This design was run with a modified .lib file in place of the original IHP SG13G2 PDK's. Gate delays, capacitances and power were changed (see the excerpt below), so these are not the results of the original IHP SG13G2. The PDK's .lef, .gds and wire RC files are unchanged.

==> src/rtl/thor2024_tail_alloc.sv <==
// Instruction-queue tail allocator: grants contiguous free queue slots to packed
// fetch lanes, rewinds the tail on a branch miss and holds off allocation while recovering.
module thor2024_tail_alloc #(
    parameter int unsigned QENTRIES    = 16,
    parameter int unsigned DISPATCH_W  = 4,
    parameter int unsigned PERFORMANCE = 1,
    parameter int unsigned RECOVER_CYC = 1,
    localparam int unsigned NW = $clog2(QENTRIES),
    localparam int unsigned CW = $clog2(DISPATCH_W + 1)
) (
    input  logic                     clk,
    input  logic                     rst_n,
    input  logic                     branchmiss,
    input  logic [QENTRIES-1:0]      iq_stomp,
    input  logic [QENTRIES-1:0]      iq_v,
    input  logic [DISPATCH_W-1:0]    fb_v,
    input  logic [DISPATCH_W-1:0]    fb_backbr,
    output logic [DISPATCH_W*NW-1:0] tail,
    output logic [CW-1:0]            grant_cnt,
    output logic [DISPATCH_W-1:0]    grant_v,
    output logic                     q_full,
    output logic                     recovering
);

    localparam int unsigned    NW1       = NW + 1;
    localparam logic [NW1-1:0] QN        = NW1'(QENTRIES);
    localparam logic [3:0]     RCNT_INIT = (RECOVER_CYC > 0) ? 4'(RECOVER_CYC - 1) : 4'd0;

    typedef enum logic {
        RUN     = 1'b0,
        RECOVER = 1'b1
    } state_t;

    state_t          state, state_nx;
    logic [3:0]      rcnt, rcnt_nx;
    logic [NW-1:0]   tail0, tail0_nx;
    logic [NW-1:0]   lane_idx;
    logic            ok;
    logic            rw_found;
    logic [NW-1:0]   rw_idx;
    logic [QENTRIES-1:0] stomp_prev;
    logic [QENTRIES-1:0] stomp_edge;

    // Modulo add by a single conditional subtract; b is always < QENTRIES.
    function automatic logic [NW-1:0] wrap_add(input logic [NW-1:0] a, input logic [NW1-1:0] b);
        logic [NW1-1:0] s;
        s = {1'b0, a} + b;
        if (s >= QN) begin
            s = s - QN;
        end
        return s[NW-1:0];
    endfunction

    // Lane slot indices and thermometer grant chain.
    always_comb begin
        tail      = '0;
        grant_v   = '0;
        grant_cnt = '0;
        lane_idx  = '0;
        ok        = rst_n & (state == RUN) & ~branchmiss;
        for (int i = 0; i < DISPATCH_W; i++) begin
            lane_idx = wrap_add(tail0, NW1'(i));
            tail[i*NW +: NW] = lane_idx;
            if (i > 0) begin
                ok = ok & ~fb_backbr[i-1];
            end
            ok         = ok & fb_v[i] & ~iq_v[lane_idx];
            grant_v[i] = ok;
            grant_cnt  = grant_cnt + CW'(ok);
        end
    end

    assign q_full = iq_v[tail0];

    // Oldest stomped entry: a set bit whose circular predecessor is clear; lowest index wins.
    assign stomp_prev = {iq_stomp[QENTRIES-2:0], iq_stomp[QENTRIES-1]};
    assign stomp_edge = iq_stomp & ~stomp_prev;

    always_comb begin
        rw_found = 1'b0;
        rw_idx   = '0;
        for (int j = QENTRIES - 1; j >= 0; j--) begin
            if (stomp_edge[j]) begin
                rw_found = 1'b1;
                rw_idx   = NW'(j);
            end
        end
    end

    always_ff @(posedge clk or negedge rst_n) begin
        if (!rst_n) begin
            state      <= RUN;
            rcnt       <= 4'd0;
            tail0      <= '0;
            recovering <= 1'b0;
        end else begin
            state      <= state_nx;
            rcnt       <= rcnt_nx;
            tail0      <= tail0_nx;
            recovering <= (state_nx == RECOVER);
        end
    end

    // Next state: a miss always wins and restarts the recovery window.
    always_comb begin
        state_nx = state;
        rcnt_nx  = rcnt;
        tail0_nx = tail0;
        if (branchmiss) begin
            if ((PERFORMANCE != 0) && rw_found) begin
                tail0_nx = rw_idx;
            end
            if (RECOVER_CYC != 0) begin
                state_nx = RECOVER;
                rcnt_nx  = RCNT_INIT;
            end else begin
                state_nx = RUN;
            end
        end else begin
            case (state)
                RUN: begin
                    tail0_nx = wrap_add(tail0, NW1'(grant_cnt));
                end
                RECOVER: begin
                    if (rcnt == 4'd0) begin
                        state_nx = RUN;
                    end else begin
                        rcnt_nx = rcnt - 4'd1;
                    end
                end
            endcase
        end
    end

endmodule

==> config.mk <==
export PLATFORM = ihp-sg13g2
export DESIGN_NAME = thor2024_tail_alloc
export DESIGN_NICKNAME = d
export VERILOG_FILES = /design/src/rtl/thor2024_tail_alloc.sv
export SDC_FILE = /design/constraint.sdc
export NUM_CORES = 1
export LEC_CHECK = 0
export BUFFER_PORTS_ARGS = -buffer_cell sg13g2_buf_2
export CORE_UTILIZATION = 39
export CTS_CLUSTER_SIZE = 5
export DETAILED_ROUTE_END_ITERATION = 7
export GPL_TIMING_DRIVEN = 0
export LIB_FILES = /design/modified/sg13g2_stdcell_typ_1p20V_25C.lib
export PLACE_DENSITY = 0.71
export SLEW_MARGIN = 0
export SYNTH_ARGS = -nofsm -noshare
export SYNTH_HDL_FRONTEND = slang
export SYNTH_SLANG_ARGS = --single-unit
==> constraint.sdc <==
create_clock -name clk -period 2 [get_ports clk]
set_input_delay 0.1 -clock clk [delete_from_list [all_inputs] [get_ports clk]]
set_output_delay 0.1 -clock clk [all_outputs]
set_load 0.1 [all_outputs]
==> ihp-sg13g2_excerpts/config.mk <==
# From ihp-sg13g2/config.mk (excerpt)
# A value set with ?= is a default, which the design's own settings replace.
export DONT_USE_CELLS += \
sg13g2_lgcp_1 \
sg13g2_sighold \
sg13g2_slgcp_1 \
sg13g2_dfrbp_2
export CORE_MARGIN ?= 17.5
export PLACE_DENSITY ?= 0.65
export MIN_ROUTING_LAYER    ?= Metal2
export MAX_ROUTING_LAYER    ?= Metal5
==> ihp-sg13g2_excerpts/tech.lef <==
# From ihp-sg13g2/lef/sg13g2_tech.lef (excerpt)
LAYER Metal1
  TYPE ROUTING ;
  DIRECTION HORIZONTAL ;
  PITCH 0.42 ;
  WIDTH 0.16 ;
END Metal1
LAYER Metal2
  TYPE ROUTING ;
  DIRECTION VERTICAL ;
  PITCH 0.48 ;
  WIDTH 0.20 ;
END Metal2
LAYER Metal3
  TYPE ROUTING ;
  DIRECTION HORIZONTAL ;
  PITCH 0.42 ;
  WIDTH 0.20 ;
END Metal3
LAYER Metal4
  TYPE ROUTING ;
  DIRECTION VERTICAL ;
  PITCH 0.48 ;
  WIDTH 0.20 ;
END Metal4
LAYER Metal5
  TYPE ROUTING ;
  DIRECTION HORIZONTAL ;
  PITCH 0.42 ;
  WIDTH 0.20 ;
END Metal5
# From ihp-sg13g2/lef/sg13g2_stdcell.lef (excerpt)
SITE CoreSite
  CLASS CORE ;
  SIZE 0.48 BY 3.78 ;
END CoreSite
==> ihp-sg13g2_excerpts/setRC.tcl <==
# From ihp-sg13g2/setRC.tcl (excerpt)
# kohm/um and pF/um, for estimates until the routed wires are extracted.
set_layer_rc -layer Metal2 -resistance 2.53519E-03 -capacitance 1.69121E-04
set_layer_rc -layer Metal3 -resistance 1.54329E-03 -capacitance 1.82832E-04
set_layer_rc -layer Metal4 -resistance 6.31424E-04 -capacitance 1.66454E-04
set_layer_rc -layer Metal5 -resistance 6.84051E-04 -capacitance 8.57431E-05
set_wire_rc -signal -resistance 2.07259E-03 -capacitance 1.73072E-04
set_wire_rc -clock -resistance 2.48603E-03 -capacitance 1.44812E-04
==> ihp-sg13g2_excerpts/modified/cells.lib <==
/* Modified .lib (not the original IHP SG13G2 values) */
/* Excerpt of the modified library that the flow read. Cells: for some kinds of gate, the type with
   the most total area after synthesis of run 1. Some cells of the worst setup path after layout of
   run 1 are included. Some of that path's arcs have their delay table, with only the index points
   near the path's slews and loads. Further tables are examples, with their first few index points
   only. Other cells, attributes and tables are omitted. */
/* /design/modified/sg13g2_stdcell_typ_1p20V_25C.lib (modified) */
library (sg13g2_stdcell_typ_1p20V_25C) {
  delay_model : table_lookup;
  capacitive_load_unit (1,pf);
  leakage_power_unit : "1pW";
  time_unit : "1ns";
  voltage_unit : "1V";
  nom_voltage : 1.2;
  power_lut_template (POWER_7x7ds1) {
    variable_1 : input_transition_time;
    variable_2 : total_output_net_capacitance;
  }
  lu_table_template (TIMING_DELAY_7x7ds1) {
    variable_1 : input_net_transition;
    variable_2 : total_output_net_capacitance;
  }
  power_lut_template (passive_POWER_7x1ds1) {
    variable_1 : input_transition_time;
  }
  cell (sg13g2_a21oi_1) {
    area : 9.072;
    cell_leakage_power : 91.5816;
    pin (Y) {
      direction : "output";
      function : "!((A1*A2)+B1)";
      timing () {
        related_pin : "A1";
        timing_sense : negative_unate;
        timing_type : combinational;
        cell_rise (TIMING_DELAY_7x7ds1) {
          index_1 ("0.0186, 0.0966");
          index_2 ("0.001, 0.0234");
          values ( \
            "0.0394046, 0.150111", \
            "0.0610242, 0.177376" \
          );
        }
      }
      internal_power () {
        related_pin : "B1";
        rise_power (POWER_7x7ds1) {
          index_1 ("0.0186, 0.0966");
          index_2 ("0.001, 0.0234, 0.039");
          values ( \
            "0.00167563, 0.00200996, 0.00197912", \
            "0.00163122, 0.00182401, 0.00185989" \
          );
        }
      }
    }
    pin (A1) {
      direction : "input";
      capacitance : 0.0029235;
    }
    pin (A2) {
      direction : "input";
      capacitance : 0.00295801;
    }
    pin (B1) {
      direction : "input";
      capacitance : 0.00279194;
    }
  }
  cell (sg13g2_and2_1) {
    area : 9.072;
    cell_leakage_power : 123.849;
    pin (X) {
      direction : "output";
      function : "(A*B)";
      timing () {
        related_pin : "B";
        timing_sense : positive_unate;
        timing_type : combinational;
        cell_rise (TIMING_DELAY_7x7ds1) {
          index_1 ("0.0186, 0.0966, 0.174");
          index_2 ("0.001, 0.0234");
          values ( \
            "0.0871632, 0.17184", \
            "0.125192, 0.210839", \
            "0.151118, 0.238239" \
          );
        }
      }
    }
    pin (A) {
      direction : "input";
      capacitance : 0.00330533;
    }
    pin (B) {
      direction : "input";
      capacitance : 0.00329696;
    }
  }
  cell (sg13g2_buf_16) {
    area : 45.36;
    cell_leakage_power : 775.818;
    pin (X) {
      direction : "output";
      function : "A";
      timing () {
        related_pin : "A";
        timing_sense : positive_unate;
        timing_type : combinational;
        cell_rise (TIMING_DELAY_7x7ds1) {
          index_1 ("0.0186, 0.0966, 0.174");
          index_2 ("0.001, 0.3744, 0.624");
          values ( \
            "0.038619, 0.08966, 0.120062", \
            "0.0645909, 0.116455, 0.146793", \
            "0.0814379, 0.134694, 0.164897" \
          );
        }
      }
    }
    pin (A) {
      direction : "input";
      capacitance : 0.0173909;
    }
  }
  cell (sg13g2_dfrbpq_1) {
    area : 48.9888;
    cell_leakage_power : 331.835;
    pin (Q) {
      direction : "output";
      function : "IQ";
    }
    pin (CLK) {
      direction : "input";
      capacitance : 0.00285277;
      internal_power () {
        rise_power (passive_POWER_7x1ds1) {
          index_1 ("0.0186, 0.0966");
          values ( \
            "0.00972118, 0.00938124" \
          );
        }
      }
    }
    pin (D) {
      direction : "input";
      capacitance : 0.00146221;
    }
    pin (RESET_B) {
      direction : "input";
      capacitance : 0.00523926;
    }
    ff (IQ,IQN) {
      clear : "RESET_B'";
      clocked_on : "CLK";
      next_state : "D";
    }
  }
  cell (sg13g2_dfrbpq_2) {
    area : 50.8032;
    pin (Q) {
      direction : "output";
      function : "IQ";
      timing () {
        related_pin : "CLK";
        timing_sense : non_unate;
        timing_type : rising_edge;
        cell_rise (TIMING_DELAY_7x7ds1) {
          index_1 ("0.0186, 0.0966");
          index_2 ("0.001, 0.0468");
          values ( \
            "0.132308, 0.189004", \
            "0.161972, 0.21866" \
          );
        }
      }
    }
    pin (CLK) {
      direction : "input";
      capacitance : 0.00286243;
    }
    pin (D) {
      direction : "input";
      capacitance : 0.00146598;
    }
    pin (RESET_B) {
      direction : "input";
      capacitance : 0.00528464;
    }
    ff (IQ,IQN) {
      clear : "RESET_B'";
      clocked_on : "CLK";
      next_state : "D";
    }
  }
  cell (sg13g2_inv_1) {
    area : 5.4432;
    cell_leakage_power : 32.7617;
    pin (Y) {
      direction : "output";
      function : "!(A)";
    }
    pin (A) {
      direction : "input";
      capacitance : 0.00352696;
    }
  }
  cell (sg13g2_inv_2) {
    area : 7.2576;
    pin (Y) {
      direction : "output";
      function : "!(A)";
      timing () {
        related_pin : "A";
        timing_sense : negative_unate;
        timing_type : combinational;
        cell_rise (TIMING_DELAY_7x7ds1) {
          index_1 ("0.0186, 0.0966");
          index_2 ("0.001, 0.0468, 0.078");
          values ( \
            "0.0223523, 0.105378, 0.159436", \
            "0.0420794, 0.158395, 0.214621" \
          );
        }
      }
    }
    pin (A) {
      direction : "input";
      capacitance : 0.0069801;
    }
  }
  cell (sg13g2_mux4_1) {
    area : 38.1024;
    cell_leakage_power : 437.077;
    pin (X) {
      direction : "output";
      function : "(A0*(!S0*!S1))+(A1*(S0*!S1))+(A2*(!S0*S1))+(A3*(S0*S1))";
      timing () {
        related_pin : "A3";
        timing_sense : positive_unate;
        timing_type : combinational;
        cell_fall (TIMING_DELAY_7x7ds1) {
          index_1 ("0.0186, 0.0966");
          index_2 ("0.001, 0.0234");
          values ( \
            "0.132167, 0.194495", \
            "0.155716, 0.217935" \
          );
        }
      }
      internal_power () {
        related_pin : "S1";
        rise_power (POWER_7x7ds1) {
          index_1 ("0.0186, 0.0966");
          index_2 ("0.001, 0.0234");
          values ( \
            "0.00877503, 0.00912809", \
            "0.00912125, 0.00954888" \
          );
        }
      }
    }
    pin (A0) {
      direction : "input";
      capacitance : 0.00383971;
    }
    pin (A1) {
      direction : "input";
      capacitance : 0.00380844;
    }
    pin (A2) {
      direction : "input";
      capacitance : 0.00383785;
    }
    pin (A3) {
      direction : "input";
      capacitance : 0.00392308;
    }
    pin (S0) {
      direction : "input";
      capacitance : 0.0113833;
    }
    pin (S1) {
      direction : "input";
      capacitance : 0.00692491;
    }
  }
  cell (sg13g2_nand2_1) {
    area : 7.2576;
    pin (Y) {
      direction : "output";
      function : "!(A*B)";
      timing () {
        related_pin : "A";
        timing_sense : negative_unate;
        timing_type : combinational;
        cell_fall (TIMING_DELAY_7x7ds1) {
          index_1 ("0.0186, 0.0966");
          index_2 ("0.001, 0.0234, 0.039");
          values ( \
            "0.0262299, 0.108004, 0.163458", \
            "0.0460501, 0.144071, 0.200254" \
          );
        }
      }
    }
    pin (A) {
      direction : "input";
      capacitance : 0.00378057;
    }
    pin (B) {
      direction : "input";
      capacitance : 0.00390134;
    }
  }
  cell (sg13g2_nand2b_1) {
    area : 9.072;
    cell_leakage_power : 101.608;
    pin (Y) {
      direction : "output";
      function : "!(!A_N*B)";
    }
    pin (A_N) {
      direction : "input";
      capacitance : 0.00293726;
    }
    pin (B) {
      direction : "input";
      capacitance : 0.00396323;
    }
  }
  cell (sg13g2_nor2_1) {
    area : 7.2576;
    cell_leakage_power : 67.9973;
    pin (Y) {
      direction : "output";
      function : "!(A+B)";
    }
    pin (A) {
      direction : "input";
      capacitance : 0.00288865;
    }
    pin (B) {
      direction : "input";
      capacitance : 0.00277311;
    }
  }
  cell (sg13g2_nor2_2) {
    area : 10.8864;
    pin (Y) {
      direction : "output";
      function : "!(A+B)";
      timing () {
        related_pin : "B";
        timing_sense : negative_unate;
        timing_type : combinational;
        cell_rise (TIMING_DELAY_7x7ds1) {
          index_1 ("0.0186, 0.0966, 0.174");
          index_2 ("0.001, 0.0234, 0.039");
          values ( \
            "0.0279548, 0.0893855, 0.130477", \
            "0.0464264, 0.119918, 0.161933", \
            "0.0559314, 0.145452, 0.191183" \
          );
        }
      }
    }
    pin (A) {
      direction : "input";
      capacitance : 0.00551315;
    }
    pin (B) {
      direction : "input";
      capacitance : 0.0053241;
    }
  }
  cell (sg13g2_o21ai_1) {
    area : 9.072;
    cell_leakage_power : 94.98;
    pin (Y) {
      direction : "output";
      function : "!((A1+A2)*B1)";
      timing () {
        related_pin : "A1";
        timing_sense : negative_unate;
        timing_type : combinational;
        cell_rise (TIMING_DELAY_7x7ds1) {
          index_1 ("0.0186, 0.0966");
          index_2 ("0.001, 0.0234, 0.039");
          values ( \
            "0.0501311, 0.16772, 0.248238", \
            "0.0715112, 0.192024, 0.272754" \
          );
        }
      }
    }
    pin (A1) {
      direction : "input";
      capacitance : 0.00394471;
    }
    pin (A2) {
      direction : "input";
      capacitance : 0.0039085;
    }
    pin (B1) {
      direction : "input";
      capacitance : 0.00375527;
    }
  }
  cell (sg13g2_or2_1) {
    area : 9.072;
    cell_leakage_power : 74.6817;
    pin (X) {
      direction : "output";
      function : "(A+B)";
      timing () {
        related_pin : "A";
        timing_sense : positive_unate;
        timing_type : combinational;
        cell_fall (TIMING_DELAY_7x7ds1) {
          index_1 ("0.0186, 0.0966");
          index_2 ("0.001, 0.0234");
          values ( \
            "0.0825282, 0.140065", \
            "0.108658, 0.166927" \
          );
        }
      }
    }
    pin (A) {
      direction : "input";
      capacitance : 0.00261688;
    }
    pin (B) {
      direction : "input";
      capacitance : 0.00243495;
    }
  }
  cell (sg13g2_xnor2_1) {
    area : 14.5152;
    cell_leakage_power : 179.186;
    pin (Y) {
      direction : "output";
      function : "!(A^B)";
      timing () {
        related_pin : "A";
        timing_sense : non_unate;
        timing_type : combinational;
        cell_rise (TIMING_DELAY_7x7ds1) {
          index_1 ("0.0186, 0.0966, 0.174");
          index_2 ("0.001, 0.0234");
          values ( \
            "0.0533082, 0.182687", \
            "0.080299, 0.214211", \
            "0.0970663, 0.24144" \
          );
        }
      }
    }
    pin (A) {
      direction : "input";
      capacitance : 0.00601532;
    }
    pin (B) {
      direction : "input";
      capacitance : 0.00544449;
    }
  }
}
The following results are with the modified .lib, not the original.
### Word level (Yosys, flattened, before mapping)

Cells that the tools add are included.

| word-level totals | value |
|---|---|
| memories kept | 0 |
| ROM bits | 0 |
| word-level logic and storage cells | 113 |
| latch bits | 0 |
| memory bits (writable) | 0 |
| register bits | 9 |

| cells by class | value |
|---|---|
| equality and inequality tests | 3 |
| order comparisons | 10 |
| add/sub/neg operators | 13 |
| div/mod/pow operators | 0 |
| reduce and logical (&&, ||, !) cells | 4 |
| multiply operators | 0 |
| shifts and indexed selects | 0 |
| bitwise gates (word level) | 24 |
| multiplexer cells | 56 |

Operator list:

| cell | count |
|---|---|
| 4-bit 2-to-1 mux | 27 |
| 4-bit by 5-bit less-than comparator with 1-bit output (second input constant) | 5 |
| 1-bit 2-to-1 mux | 24 |
| 4-bit by 1-bit subtractor with 4-bit output (second input constant) | 6 |
| 1-bit binary-select mux with 4-bit select | 5 |
| 5-bit >= comparator (second input constant) | 4 |
| 16-bit AND | 1 |
| 16-bit inverter | 1 |
| 1-bit AND | 13 |
| 4-bit by 2-bit adder with 5-bit output (second input constant) | 2 |
| 1-bit inverter | 9 |
| 4-bit by 1-bit adder with 5-bit output (second input constant) | 1 |
| 4-bit by 3-bit adder with 5-bit output | 1 |
| 4-bit by 5-bit >= comparator with 1-bit output (second input constant) | 1 |
| 4-bit zero test | 1 |
| 2-bit != test (second input constant) | 2 |
| 2-bit AND reduction | 2 |
| 2-bit by 1-bit adder with 3-bit output | 1 |
| 3-bit by 1-bit adder with 3-bit output | 1 |
| 1-bit by 1-bit adder with 2-bit output | 1 |
| 2-bit by 1-bit != test with 1-bit output (second input constant) | 1 |
| 2-bit nonzero test | 1 |

### Longest topological paths before layout

Gate-level depths: netlist of run 1.

| depth | value |
|---|---|
| depth in word-level cells | 21 |
| gate-level depth with buffers | 12 |
| gate-level depth less buffers | 8 |

### Worst setup path before layout of run 1

OpenSTA, ideal clock, no wires.

| timing | value |
|---|---|
| path kind | reg2out |
| start point | reg tail0[0] |
| end point | out grant_cnt[2] |
| arrival time | 3.000 ns |
| cell stages (with the launch flop) | 12 |
| path buffers | 4 |
| setup slack | -1.100 ns |
| cell sequence | dfrbpq_1 > buf_16 > buf_16 > buf_4 > mux4_1 > mux4_1 > or2_1 > inv_1 > nand2_1 > nor2_1 > and2_1 > buf_1 |

| on the way | value |
|---|---|
| word-level cells in the longest chain between the ends | 16 |

RTL lines:

| what | line | RTL |
|---|---|---|
| from (decl) | 36 | `logic [NW-1:0] tail0, tail0_nx;` |
| from (signal assigned) | 99 | `tail0 <= tail0_nx;` |
| 4-bit by 1-bit subtractor with 4-bit output / 4-bit by 5-bit >= comparator with 1-bit output (equally long branches) | 49, 48 |  |
| 4-bit 2-to-1 mux * | 48 | `if (s >= QN) begin` |
| 1-bit binary-select mux with 4-bit select * | 67 | `ok = ok & fb_v[i] & ~iq_v[lane_idx];` |
| 1-bit 2-to-1 mux (implied by the code) * | 67 |  |
| 1-bit inverter * | 67 |  |
| 1-bit AND * | 67 |  |
| named net grant_v[0] | 20 | `output logic [DISPATCH_W-1:0] grant_v,` |
| 1-bit AND * | 65 | `ok = ok & ~fb_backbr[i-1];` |
| 1-bit AND * (2 in series) | 67 |  |
| 1-bit AND * | 65 |  |
| 1-bit AND * (2 in series) | 67 |  |
| named net grant_v[2] | 20 |  |
| 1-bit AND * | 65 |  |
| 1-bit AND * (2 in series) | 67 |  |
| named net ok | 38 | `logic ok;` |
| 3-bit by 1-bit adder with 3-bit output * | 69 | `grant_cnt = grant_cnt + CW'(ok);` |
| to (decl) | 19 | `output logic [CW-1:0] grant_cnt,` |

Mark *: on every way through the listed nets, which the timed path passes. The rest lies on a longest branch. The select of a mux whose other input is x is not followed.

### Worst setup path after layout of run 1

| timing | value |
|---|---|
| start point | reg tail0[0] |
| end point | out grant_cnt[2] |

| on the way | value |
|---|---|
| word-level cells in the longest chain between the ends | 16 |

RTL lines:

| what | line |
|---|---|
| branches (longest 14 deep; another with 4-bit by 1-bit adder with 5-bit output) | - |
| 1-bit AND * | 67 |
| named net ok | 38 |
| 3-bit by 1-bit adder with 3-bit output * | 69 |

Mark *: on every way through the listed nets, which the timed path passes. The select of a mux whose other input is x is not followed.

### The excerpt's cells in the synthesized netlist of run 1

Cells by type:

| cell | count | area of all instances (um2) |
|---|---|---|
| mux4_1 | 13 | 495.3 |
| dfrbpq_1 | 9 | 440.9 |
| a21oi_1 | 19 | 172.4 |
| nor2_1 | 22 | 159.7 |
| o21ai_1 | 17 | 154.2 |
| buf_16 | 3 | 136.1 |
| nand2b_1 | 14 | 127.0 |
| nand2_1 | 12 | 87.1 |
| xnor2_1 | 6 | 87.1 |
| inv_1 | 15 | 81.6 |
| or2_1 | 8 | 72.6 |
| and2_1 | 6 | 54.4 |
| inv_2 | 1 | 7.3 |
| types not in the excerpt (20) | 70 | 867.2 |
| total | 215 | 2942.8 |

### Worst setup path after layout of run 1, arc by arc

Extracted parasitics: loads include the wires, and delays are computed at the effective capacitance, not at the whole load.

| launch | value |
|---|---|
| path kind | reg2out |
| launch clock arrival | 0.1093 ns |

Arc by arc:

| cell | timing arc | transitions | input wire delay (ns) | slew at the input (ns) | load (pF) | cell delay (ns) | arrival at the output (ns) |
|---|---|---|---|---|---|---|---|
| dfrbpq_2 | CLK to Q | rise to rise | 0.0000 | 0.0256 | 0.0250 | 0.1646 | 0.2739 |
| buf_16 | A to X | rise to rise | 0.0001 | 0.0492 | 0.0615 | 0.0565 | 0.3305 |
| buf_16 | A to X | rise to rise | 0.0022 | 0.0206 | 0.0190 | 0.0417 | 0.3744 |
| buf_2 | A to X | rise to rise | 0.0002 | 0.0130 | 0.0522 | 0.0901 | 0.4647 |
| buf_4 | A to X | rise to rise | 0.0005 | 0.0778 | 0.0148 | 0.0786 | 0.5438 |
| buf_2 | A to X | rise to rise | 0.0001 | 0.0233 | 0.0908 | 0.1298 | 0.6737 |
| mux4_1 | S0 to X | rise to fall | 0.0022 | 0.1310 | 0.0052 | 0.2009 | 0.8768 |
| mux4_1 | A3 to X | fall to fall | 0.0000 | 0.0346 | 0.0077 | 0.1555 | 1.0324 |
| or2_1 | A to X | fall to fall | 0.0001 | 0.0408 | 0.0225 | 0.1452 | 1.1777 |
| inv_2 | A to Y | fall to rise | 0.0002 | 0.0768 | 0.0089 | 0.0556 | 1.2335 |
| nand2_1 | A to Y | rise to fall | 0.0000 | 0.0436 | 0.0139 | 0.0825 | 1.3160 |
| nor2_2 | B to Y | fall to rise | 0.0001 | 0.0820 | 0.0075 | 0.0635 | 1.3796 |
| and2_1 | B to X | rise to rise | 0.0000 | 0.0547 | 0.0098 | 0.1380 | 1.5176 |
| buf_4 | A to X | rise to rise | 0.0001 | 0.0650 | 0.0032 | 0.0673 | 1.5850 |
| buf_2 | A to X | rise to rise | 0.0000 | 0.0161 | 0.1045 | 0.1406 | 1.7256 |

| end of the path | value |
|---|---|
| arrival time | 1.7274 ns |
| data required time | 1.9000 ns |
| setup slack | 0.1726 ns |

The following results are with the modified .lib, not the original.
==> results_dict.tcl, run 1 <==
set metrics [dict create \
    power.density_mw_per_mm2 313 \
    hpwl_mm 6.23 \
    yosysSeqAreaShare 0.150 \
    synth.most_common_cell "nor2_1" \
    antenna_found_initial 0 \
    slew_headroom 0.874 \
    cts-buffers-inserted 3 \
    metal2_length_mm 4.12 \
    endpoint_kind "output pin" \
    fin_worst_skew_ns 0.00122 \
    drt.antenna.violating_nets 0 \
    drv_fanout 0 \
    setup_violations 0 \
    insertion_delay_ns 0.11 \
    tapCellCount 0 \
    final_max_slew_viol_count 0 \
    worst-r2r-setup-slack_ns 0.29 \
    area_growth_pct 26.6 \
    synth_top_area_frac 0.168 \
    grt_pass1_vias 1871 \
    synth_area_leaders "mux4_1, dfrbpq_1, a21oi_1" \
    tritoncts "done" \
    yosys_warnings 1 \
    vias 1837 \
    critical_path_class "reg -> out" \
    rsz0062_at_grt "false" \
    syn-num-nets 258 \
    die_w_um 122 \
    yosys.area.top_type "mux4_1" \
    placedCellCount 290 \
    clock.fmax_mhz 547 \
    grt_max_degree 9 \
    drc 0 \
    yosysUniqueCellTypes 33 \
    worst-slew-pin-transition_ns 0.316 \
    r2r_end "tail0[2]" \
    drt_wl_total_mm 7.38 \
    hold_start "branchmiss" \
    path_max_fanout 8 \
    io_pins 68 \
    grt_pass1_wl_mm 11.7 \
    syn_avg_cell_area_um2 13.7 \
    vias_per_cell 6.19 \
    cts_sinks 9 \
    netlist_instances 215 \
    leakage_nw 163 \
    diodes 0 \
    synth_top_cells_by_count "nor2_1, a21oi_1, o21ai_1, inv_1, nand2b_1" \
    final_nets 341 \
    drtPass1Iterations 4 \
    metal3_length_mm 3.00 \
    peakVddDrop_uv 2760 \
    use_metal3 0.0967 \
    wl_metal4_um 267 \
    wl_per_cell_um 24.9 \
    rows 22 \
    use_metal2 0.184 \
    cp.required_ns 1.90 \
    place.gp.congestion 0.571 \
    metal4_usage 0 \
    h-tree-depth 1 \
    port_buffers 66 \
    post-route-period-util 0.914 \
    grt_overflow 0 \
    drive_above_1_share 0.320 \
    grt_usage 0.0675 \
    holdBufCountCts 0 \
    crit_path_start "tail0[0]" \
    crit_end "grant_cnt[2]" \
    clockBufferDepth 2 \
    cts_root_buffer "buf_4" \
    reg2reg_from "tail0[0]" \
    ys_ff_latch 9 \
    top_usage_layer "Metal2" \
    min_period_ns 1.83 \
    fillers 442 \
    coreArea_mm2 0.00719 \
    first_iter_violations 55 \
    cap_viol_max_count 0 \
    layout.cells.non_filler 297 \
    start_util 0.410 \
    cts.clk_slew.worst_paths_ns 0.03 \
    status "complete, no violations" \
    die_y_um 122 \
    synth_ff_type "dfrbpq_1" \
    holdWs_ns 0.108 \
    hold_viol 0 \
    netlist_area_mm2 0.00294 \
    hold_class "in -> reg" \
    crit_arrival_ns 1.73 \
    reg2regPathDepth 12 \
    die_area_mm2 0.0149 \
    start_kind "register" \
]
kinds of logic after synthesis:
family,after synthesis,synth area share
and+or+nand+nor,98,0.305
AOI/OAI and AO/OA,53,0.188
buffers and inverters,29,0.117
muxes,19,0.205
DFF,9,0.150
xor gates and xnor gates,7,0.0345
registers in the layout, summed over array words and instances, names as in the netlist:
| register | cells |
|---|---|
| rcnt | 4 |
| state | 1 |
| tail0 | 4 |
through the flow:
stage                util  worst slack (ns)  setup TNS (ns)  total power [mW]  instance area, um2
floorplan               -            -0.352           -1.38             0.920                2980
global placement    0.498             0.506               0              1.06                3580
detailed placement  0.507             0.117               0              1.08                3650
CTS                 0.515            0.0147               0              1.16                3700
global route        0.519            0.0621               0              1.23                3730
finish              0.519             0.173               0              1.17                3730
area by class of cell:
type | instances | area (um2) | area share
multi-input cells | 177 | 2170 | 0.581
flip-flops and latches | 9 | 448 | 0.120
repair buffers | 78 | 693 | 0.186
clock buffers | 4 | 52.6 | 0.0141
plain buffers | 13 | 270 | 0.0725
inverters | 16 | 96.2 | 0.0258
placed cells by master (no fill, tap or decap), drive strengths merged, types with 5 or more instances in the layout:
cell | synthesis | layout
a221oi | 9 | 9
nand2b | 14 | 14
and2 | 6 | 6
a21oi | 19 | 19
nor2 | 22 | 22
inv | 16 | 16
o21ai | 17 | 17
dfrbpq | 9 | 9
nand4 | 8 | 8
a21o | 5 | 5
nand2 | 12 | 12
or2 | 8 | 8
mux2 | 6 | 6
buf | 13 | 95
nor2b | 9 | 9
xnor2 | 6 | 6
mux4 | 13 | 13
where the power goes:
part	total, mW	internal, mW	switching (mW)
clock network	0.0821	0.0413	0.0407
registers	0.244	0.231	0.0133
logic	0.842	0.291	0.551
timing repair:
| item | CTS | global route |
|---|---|---|
| setup buffers | 0 | 3 |
| setup endpoints to repair | 2 | 4 |
| pin swaps | 0 | 1 |
| gates resized for setup | 1 | 2 |
how the worst min path moves through the flow:
stage,endpoint,depth (start not counted)
3_5_place_dp,rcnt[2],2
4_1_cts,rcnt[2],2
3_3_place_gp,rcnt[2],2
6_report,rcnt[2],2
5_1_grt,rcnt[2],2
2_1_floorplan,rcnt[2],1
metal layers:
metal | share of wire | up-vias
Metal5 | 0 | -
Metal4 | 0.036 | 0
Metal3 | 0.41 | 55
Metal2 | 0.56 | 813
Metal1 | - | 969
worst max-delay path, cell delays in order, from the launching register on:
cell and delay (ns):
dfrbpq_2 0.16, buf_16 0.06, buf_16 0.04, buf_2 0.09, buf_4 0.08, buf_2 0.13
mux4_1 0.20, mux4_1 0.16, or2_1 0.15, inv_2 0.06, nand2_1 0.08, nor2_2 0.06
and2_1 0.14, buf_4 0.07, buf_2 0.14
Power figures use the tool's default switching activity.
==> inputs of run 2 (changes only) <==
--- a/config.mk
+++ b/config.mk
@@ -11,7 +11,7 @@
 export DETAILED_ROUTE_END_ITERATION = 7
 export GPL_TIMING_DRIVEN = 0
 export LIB_FILES = /design/modified/sg13g2_stdcell_typ_1p20V_25C.lib
-export PLACE_DENSITY = 0.71
+export PLACE_DENSITY = 0.59
 export SLEW_MARGIN = 0
 export SYNTH_ARGS = -nofsm -noshare
 export SYNTH_HDL_FRONTEND = slang
The following results are with the modified .lib, not the original.
==> results_dict.tcl, run 2 (same netlist as run 1, synthesis figures left out) <==
set metrics [dict create \
    status "complete, no violations" \
    drc 0 \
    holdBufCountCts 0 \
    grt_pass1_wl_mm 11.8 \
    drt.antenna.violating_nets 0 \
    fin_worst_skew_ns 0.00124 \
    leakage_nw 161 \
    metal2_length_mm 4.20 \
    swShare 0.521 \
    drtPass1Iterations 4 \
    grt_max_degree 9 \
    antenna_found_initial 0 \
    endpoint_kind "output pin" \
    clockBufferDepth 2 \
    cts_root_buffer "buf_4" \
    start_util 0.410 \
    cp.buffers_inverters 8 \
    crit_top_cell "buf_2" \
    whs_path_depth 2 \
    metal3_length_mm 3.30 \
    hpwl_mm 6.47 \
    top_layer "Metal4" \
    slowest_stage "mux4_1" \
    reg2reg_from "tail0[0]" \
    cts-buffers-inserted 3 \
    rsz0062_at_grt "false" \
    comb_power_share 0.718 \
    io_pins 68 \
    worst-r2r-setup-slack_ns 0.26 \
    final_max_slew_viol_count 0 \
    insertion_delay_ns 0.11 \
    critical_path_class "reg -> out" \
    tapCellCount 0 \
    fillers 458 \
    final_cell_mix "buf_2, nor2_1, a21oi_1" \
    drv_fanout 0 \
    wl_metal4_um 225 \
    die_area_mm2 0.0149 \
    seq_power_share 0.209 \
    tritoncts "done" \
    area_growth_pct 26.6 \
    hold_viol 0 \
    path_cells "buf_16 -> buf_16 -> buf_2 -> buf_4 -> buf_2 -> mux4_1 -> mux4_1 -> or2_1 -> inv_2 -> nand2_1 -> nor2_2 -> and2_1 -> buf_4 -> buf_2" \
    critical-path-top-delay-family "buffers and inverters" \
    diodes 0 \
    critPathMaxStageDelay_ns 0.20 \
    drt_wl_total_mm 7.73 \
    drive_above_1_share 0.320 \
    clock.fmax_mhz 538 \
    first_iter_violations 151 \
    cp.required_ns 1.90 \
    coreArea_mm2 0.00719 \
    cts_sinks 9 \
    peakVddDrop_uv 2440 \
    h-tree-depth 1 \
    final_nets 341 \
    finalPower_mw 1.18 \
    switching_power_uw 613 \
    internal_power_uw 563 \
    port_buffers 66 \
    power.density_mw_per_mm2 316 \
    cts.clk_slew.worst_paths_ns 0.03 \
    die_w_um 122 \
    regArea_um2 448 \
    vias 1826 \
    hold_class "in -> reg" \
    reg.largest.list "rcnt: 4 flops, tail0: 4 flops, state: 1 flops" \
    slew_headroom 0.863 \
    vias_per_cell 6.15 \
    setup_violations 0 \
    clkPwrFrac 0.073 \
    rows 22 \
    path_max_fanout 8 \
    place.gp.congestion 0.536 \
    wl_per_cell_um 26.0 \
    worst-slew-pin-transition_ns 0.344 \
    grt_usage 0.0707 \
    crit_arrival_ns 1.76 \
    fin_util 0.519 \
    grt_pass1_vias 1865 \
    r2r_end "tail0[2]" \
    start_kind "register" \
    post-route-period-util 0.929 \
    min_period_ns 1.86 \
    hold_start "branchmiss" \
    min_to "rcnt[2]" \
    multi_input_area_mm2 0.00217 \
    reg2regPathDepth 12 \
    grt_overflow 0 \
    final_common_cell "buf_2" \
    cap_viol_max_count 0 \
    die_y_um 122 \
]
==> run 2: worst max path at each step <==
| stage | cells past startpoint | from | endpoint |
|---|---|---|---|
| after global routing | 14 | tail0[0] | grant_cnt[2] |
| after global placement | 12 | tail0[0] | grant_v[3] |
| after detailed placement | 14 | tail0[0] | grant_cnt[2] |
| after floorplan | 9 | tail0[0] | grant_cnt[2] |
| after CTS | 14 | tail0[0] | grant_cnt[2] |
| final | 14 | tail0[0] | grant_cnt[2] |
==> run 2: layer usage <==
metal,up-vias,track usage
Metal2,822,0.184
Metal1,968,-
Metal3,36,0.108
Metal4,0,0
Metal5,-,0
==> run 2: repair_timing <==
action                                  in CTS  in global routing
gates resized for setup                      1                  2
endpoints found under the setup margin       2                  2
pin swaps                                    1                  0
endpoints found under the hold margin        0                  0
setup buffers                                2                  1
==> run 2: area by class of cell <==
cell class                      count  share of cell area
Sequential cell                     9               0.120
Inverter                           16              0.0258
Multi-Input combinational cell    177               0.581
Buffer                             13              0.0725
Clock buffer                        4              0.0141
Timing Repair Buffer               78               0.186
==> run 2: power groups by stage <==
stage	clock (mW)	combinational [mW]	sequential [mW]
4_1_cts	0.0878	0.841	0.245
5_1_grt	0.0962	0.890	0.247
6_report	0.0862	0.844	0.246
3_3_place_gp	0	0.822	0.247
2_1_floorplan	0	0.631	0.289
3_5_place_dp	0	0.835	0.247
==> run 2: stage by stage <==
step / setup WS, ns / hold slack (ns) / std cells / TNS [ns] / area (um2)
CTS: 0.0640 / 0.0959 / 296 / 0 / 3720
finish: 0.142 / 0.0996 / 297 / 0 / 3730
global route: 0.0291 / 0.101 / 297 / 0 / 3730
global placement: 0.479 / 0.222 / 281 / 0 / 3580
floorplan: -0.352 / 0.142 / 215 / -1.38 / 2980
detailed placement: 0.0947 / 0.217 / 290 / 0 / 3650
==> inputs of run 3 (changes only) <==
--- a/config.mk
+++ b/config.mk
@@ -11,7 +11,6 @@
 export DETAILED_ROUTE_END_ITERATION = 7
 export GPL_TIMING_DRIVEN = 0
 export LIB_FILES = /design/modified/sg13g2_stdcell_typ_1p20V_25C.lib
-export PLACE_DENSITY = 0.59
 export SLEW_MARGIN = 0
 export SYNTH_ARGS = -nofsm -noshare
 export SYNTH_HDL_FRONTEND = slang
The following results are with the modified .lib, not the original.
==> results_dict.tcl, run 3 (same netlist as run 1, synthesis figures left out) <==
set metrics [dict create \
    final_common_cell "buf_2" \
    peakVddDrop_uv 2680 \
    io_pins 68 \
    cts_sinks 9 \
    endpoint_kind "output pin" \
    clockBufferDepth 2 \
    tritoncts "done" \
    hold_viol 0 \
    insertion_delay_ns 0.11 \
    cts-buffers-inserted 3 \
    cts_root_buffer "buf_4" \
    min_period_ns 1.82 \
    diodes 0 \
    path_cells "buf_16 -> buf_16 -> buf_2 -> buf_4 -> buf_2 -> mux4_1 -> mux4_1 -> or2_1 -> inv_2 -> nand2_1 -> nor2_2 -> and2_1 -> buf_4 -> buf_2" \
    rows 22 \
    vias_per_cell 6.15 \
    slew_headroom 0.857 \
    reg.largest.list "rcnt: 4 flops, tail0: 4 flops, state: 1 flops" \
    start_kind "register" \
    cts.clk_slew.worst_paths_ns 0.03 \
    drtPass1Iterations 4 \
    slowest_stage "mux4_1" \
    reg2regPathDepth 11 \
    grt_overflow 0 \
    fin_util 0.518 \
    die_y_um 122 \
    holdBufCountCts 0 \
    whs_path_depth 2 \
    leakage_nw 162 \
    critPathMaxStageDelay_ns 0.20 \
    die_area_mm2 0.0149 \
    grt_usage 0.0688 \
    drive_above_1_share 0.324 \
    power.density_mw_per_mm2 315 \
    status "complete, no violations" \
    hold_class "in -> reg" \
    multi_input_area_mm2 0.00217 \
    cp.required_ns 1.90 \
    h-tree-depth 1 \
    cp_num_cells 14 \
    regArea_um2 448 \
    final_nets 340 \
    crit_top_cell "buf_2" \
    fin_worst_skew_ns 0.00175 \
    rsz0062_at_grt "false" \
    crit_arrival_ns 1.72 \
    coreArea_mm2 0.00719 \
    path_max_fanout 8 \
    finalPower_mw 1.17 \
    wl_metal4_um 63 \
    setup_violations 0 \
    worst-slew-pin-transition_ns 0.359 \
    vias 1819 \
    area_growth_pct 26.4 \
    fillers 452 \
    timing.setup.tns_ns 0 \
    antenna_found_initial 0 \
    wl_per_cell_um 25.9 \
    drv_fanout 0 \
    drt_wl_total_mm 7.67 \
    post-route-period-util 0.911 \
    final_max_slew_viol_count 0 \
    grt_max_degree 9 \
    cp.buffers_inverters 8 \
    cap_viol_max_count 0 \
    drt.antenna.violating_nets 0 \
    drc 0 \
    metal2_length_mm 4.56 \
    grt_pass1_wl_mm 11.6 \
    clock.fmax_mhz 549 \
    grt_pass1_vias 1834 \
    die_w_um 122 \
    metal3_length_mm 3.05 \
    port_buffers 66 \
    place.gp.congestion 0.522 \
    first_iter_violations 127 \
    critical_path_class "reg -> out" \
    tapCellCount 0 \
    start_util 0.410 \
    hpwl_mm 6.34 \
    holdWs_ns 0.116 \
    critical-path-top-delay-family "buffers and inverters" \
    final_cell_mix "buf_2, nor2_1, a21oi_1" \
]
==> run 3: cell types whose count changed in the layout (fill, tap and decap cells not counted), sizes merged <==
cell  delta
buf      -1
==> run 3: metal layers <==
metal	GRT usage	share of wire	up-vias
Metal4	0	0.0082	0
Metal1	-	-	969
Metal3	0.0979	0.40	22
Metal5	0	0	-
Metal2	0.188	0.59	828
==> run 3: worst reg2reg max path, stage by stage (launching register included) <==
cell      delay (ns)
dfrbpq_2        0.18
buf_8           0.06
buf_2           0.11
buf_4           0.09
buf_1           0.16
or2_1           0.12
o21ai_1         0.06
a221oi_1        0.32
nor3_1          0.08
a221oi_1        0.17
xnor2_1         0.10
a221oi_1        0.10
==> run 3: what timing repair did <==
action                                  CTS  global route
setup buffers                             0             2
cloned                                    0             0
gates resized for setup                   1             3
pin swaps                                 0             1
endpoints found under the setup margin    2             4
==> run 3: cell type report <==
type	instances	area share
Clock buffer	4	0.0141
Buffer	13	0.0726
Timing Repair Buffer	77	0.185
Inverter	16	0.0258
Multi-Input combinational cell	177	0.582
Sequential cell	9	0.120
==> run 3: metrics by stage <==
| stage | instances | setup WS [ns] | instance area, um2 |
|---|---|---|---|
| CTS | 294 | 0.00422 | 3700 |
| global route | 296 | 0.0418 | 3720 |
| finish | 296 | 0.179 | 3720 |
| floorplan | 215 | -0.352 | 2980 |
| detailed placement | 290 | 0.123 | 3650 |
| global placement | 281 | 0.505 | 3580 |
==> run 3: final timing paths <==
path                            start    endpoint  slack, ns
max                          tail0[0]  grant_v[3]       0.18
min                        branchmiss     rcnt[2]       0.12
max reg2reg                  tail0[1]    tail0[1]       0.35
min reg2reg                   rcnt[0]     rcnt[0]       0.26
max in group asynchronous       rst_n     rcnt[0]       1.68
min in group asynchronous       rst_n    tail0[0]       0.13
==> run 3: power by group <==
group / total [mW] / internal [mW] / switching [mW]
sequential: 0.244 / 0.231 / 0.0133
combinational: 0.844 / 0.290 / 0.554
clock: 0.0838 / 0.0413 / 0.0423
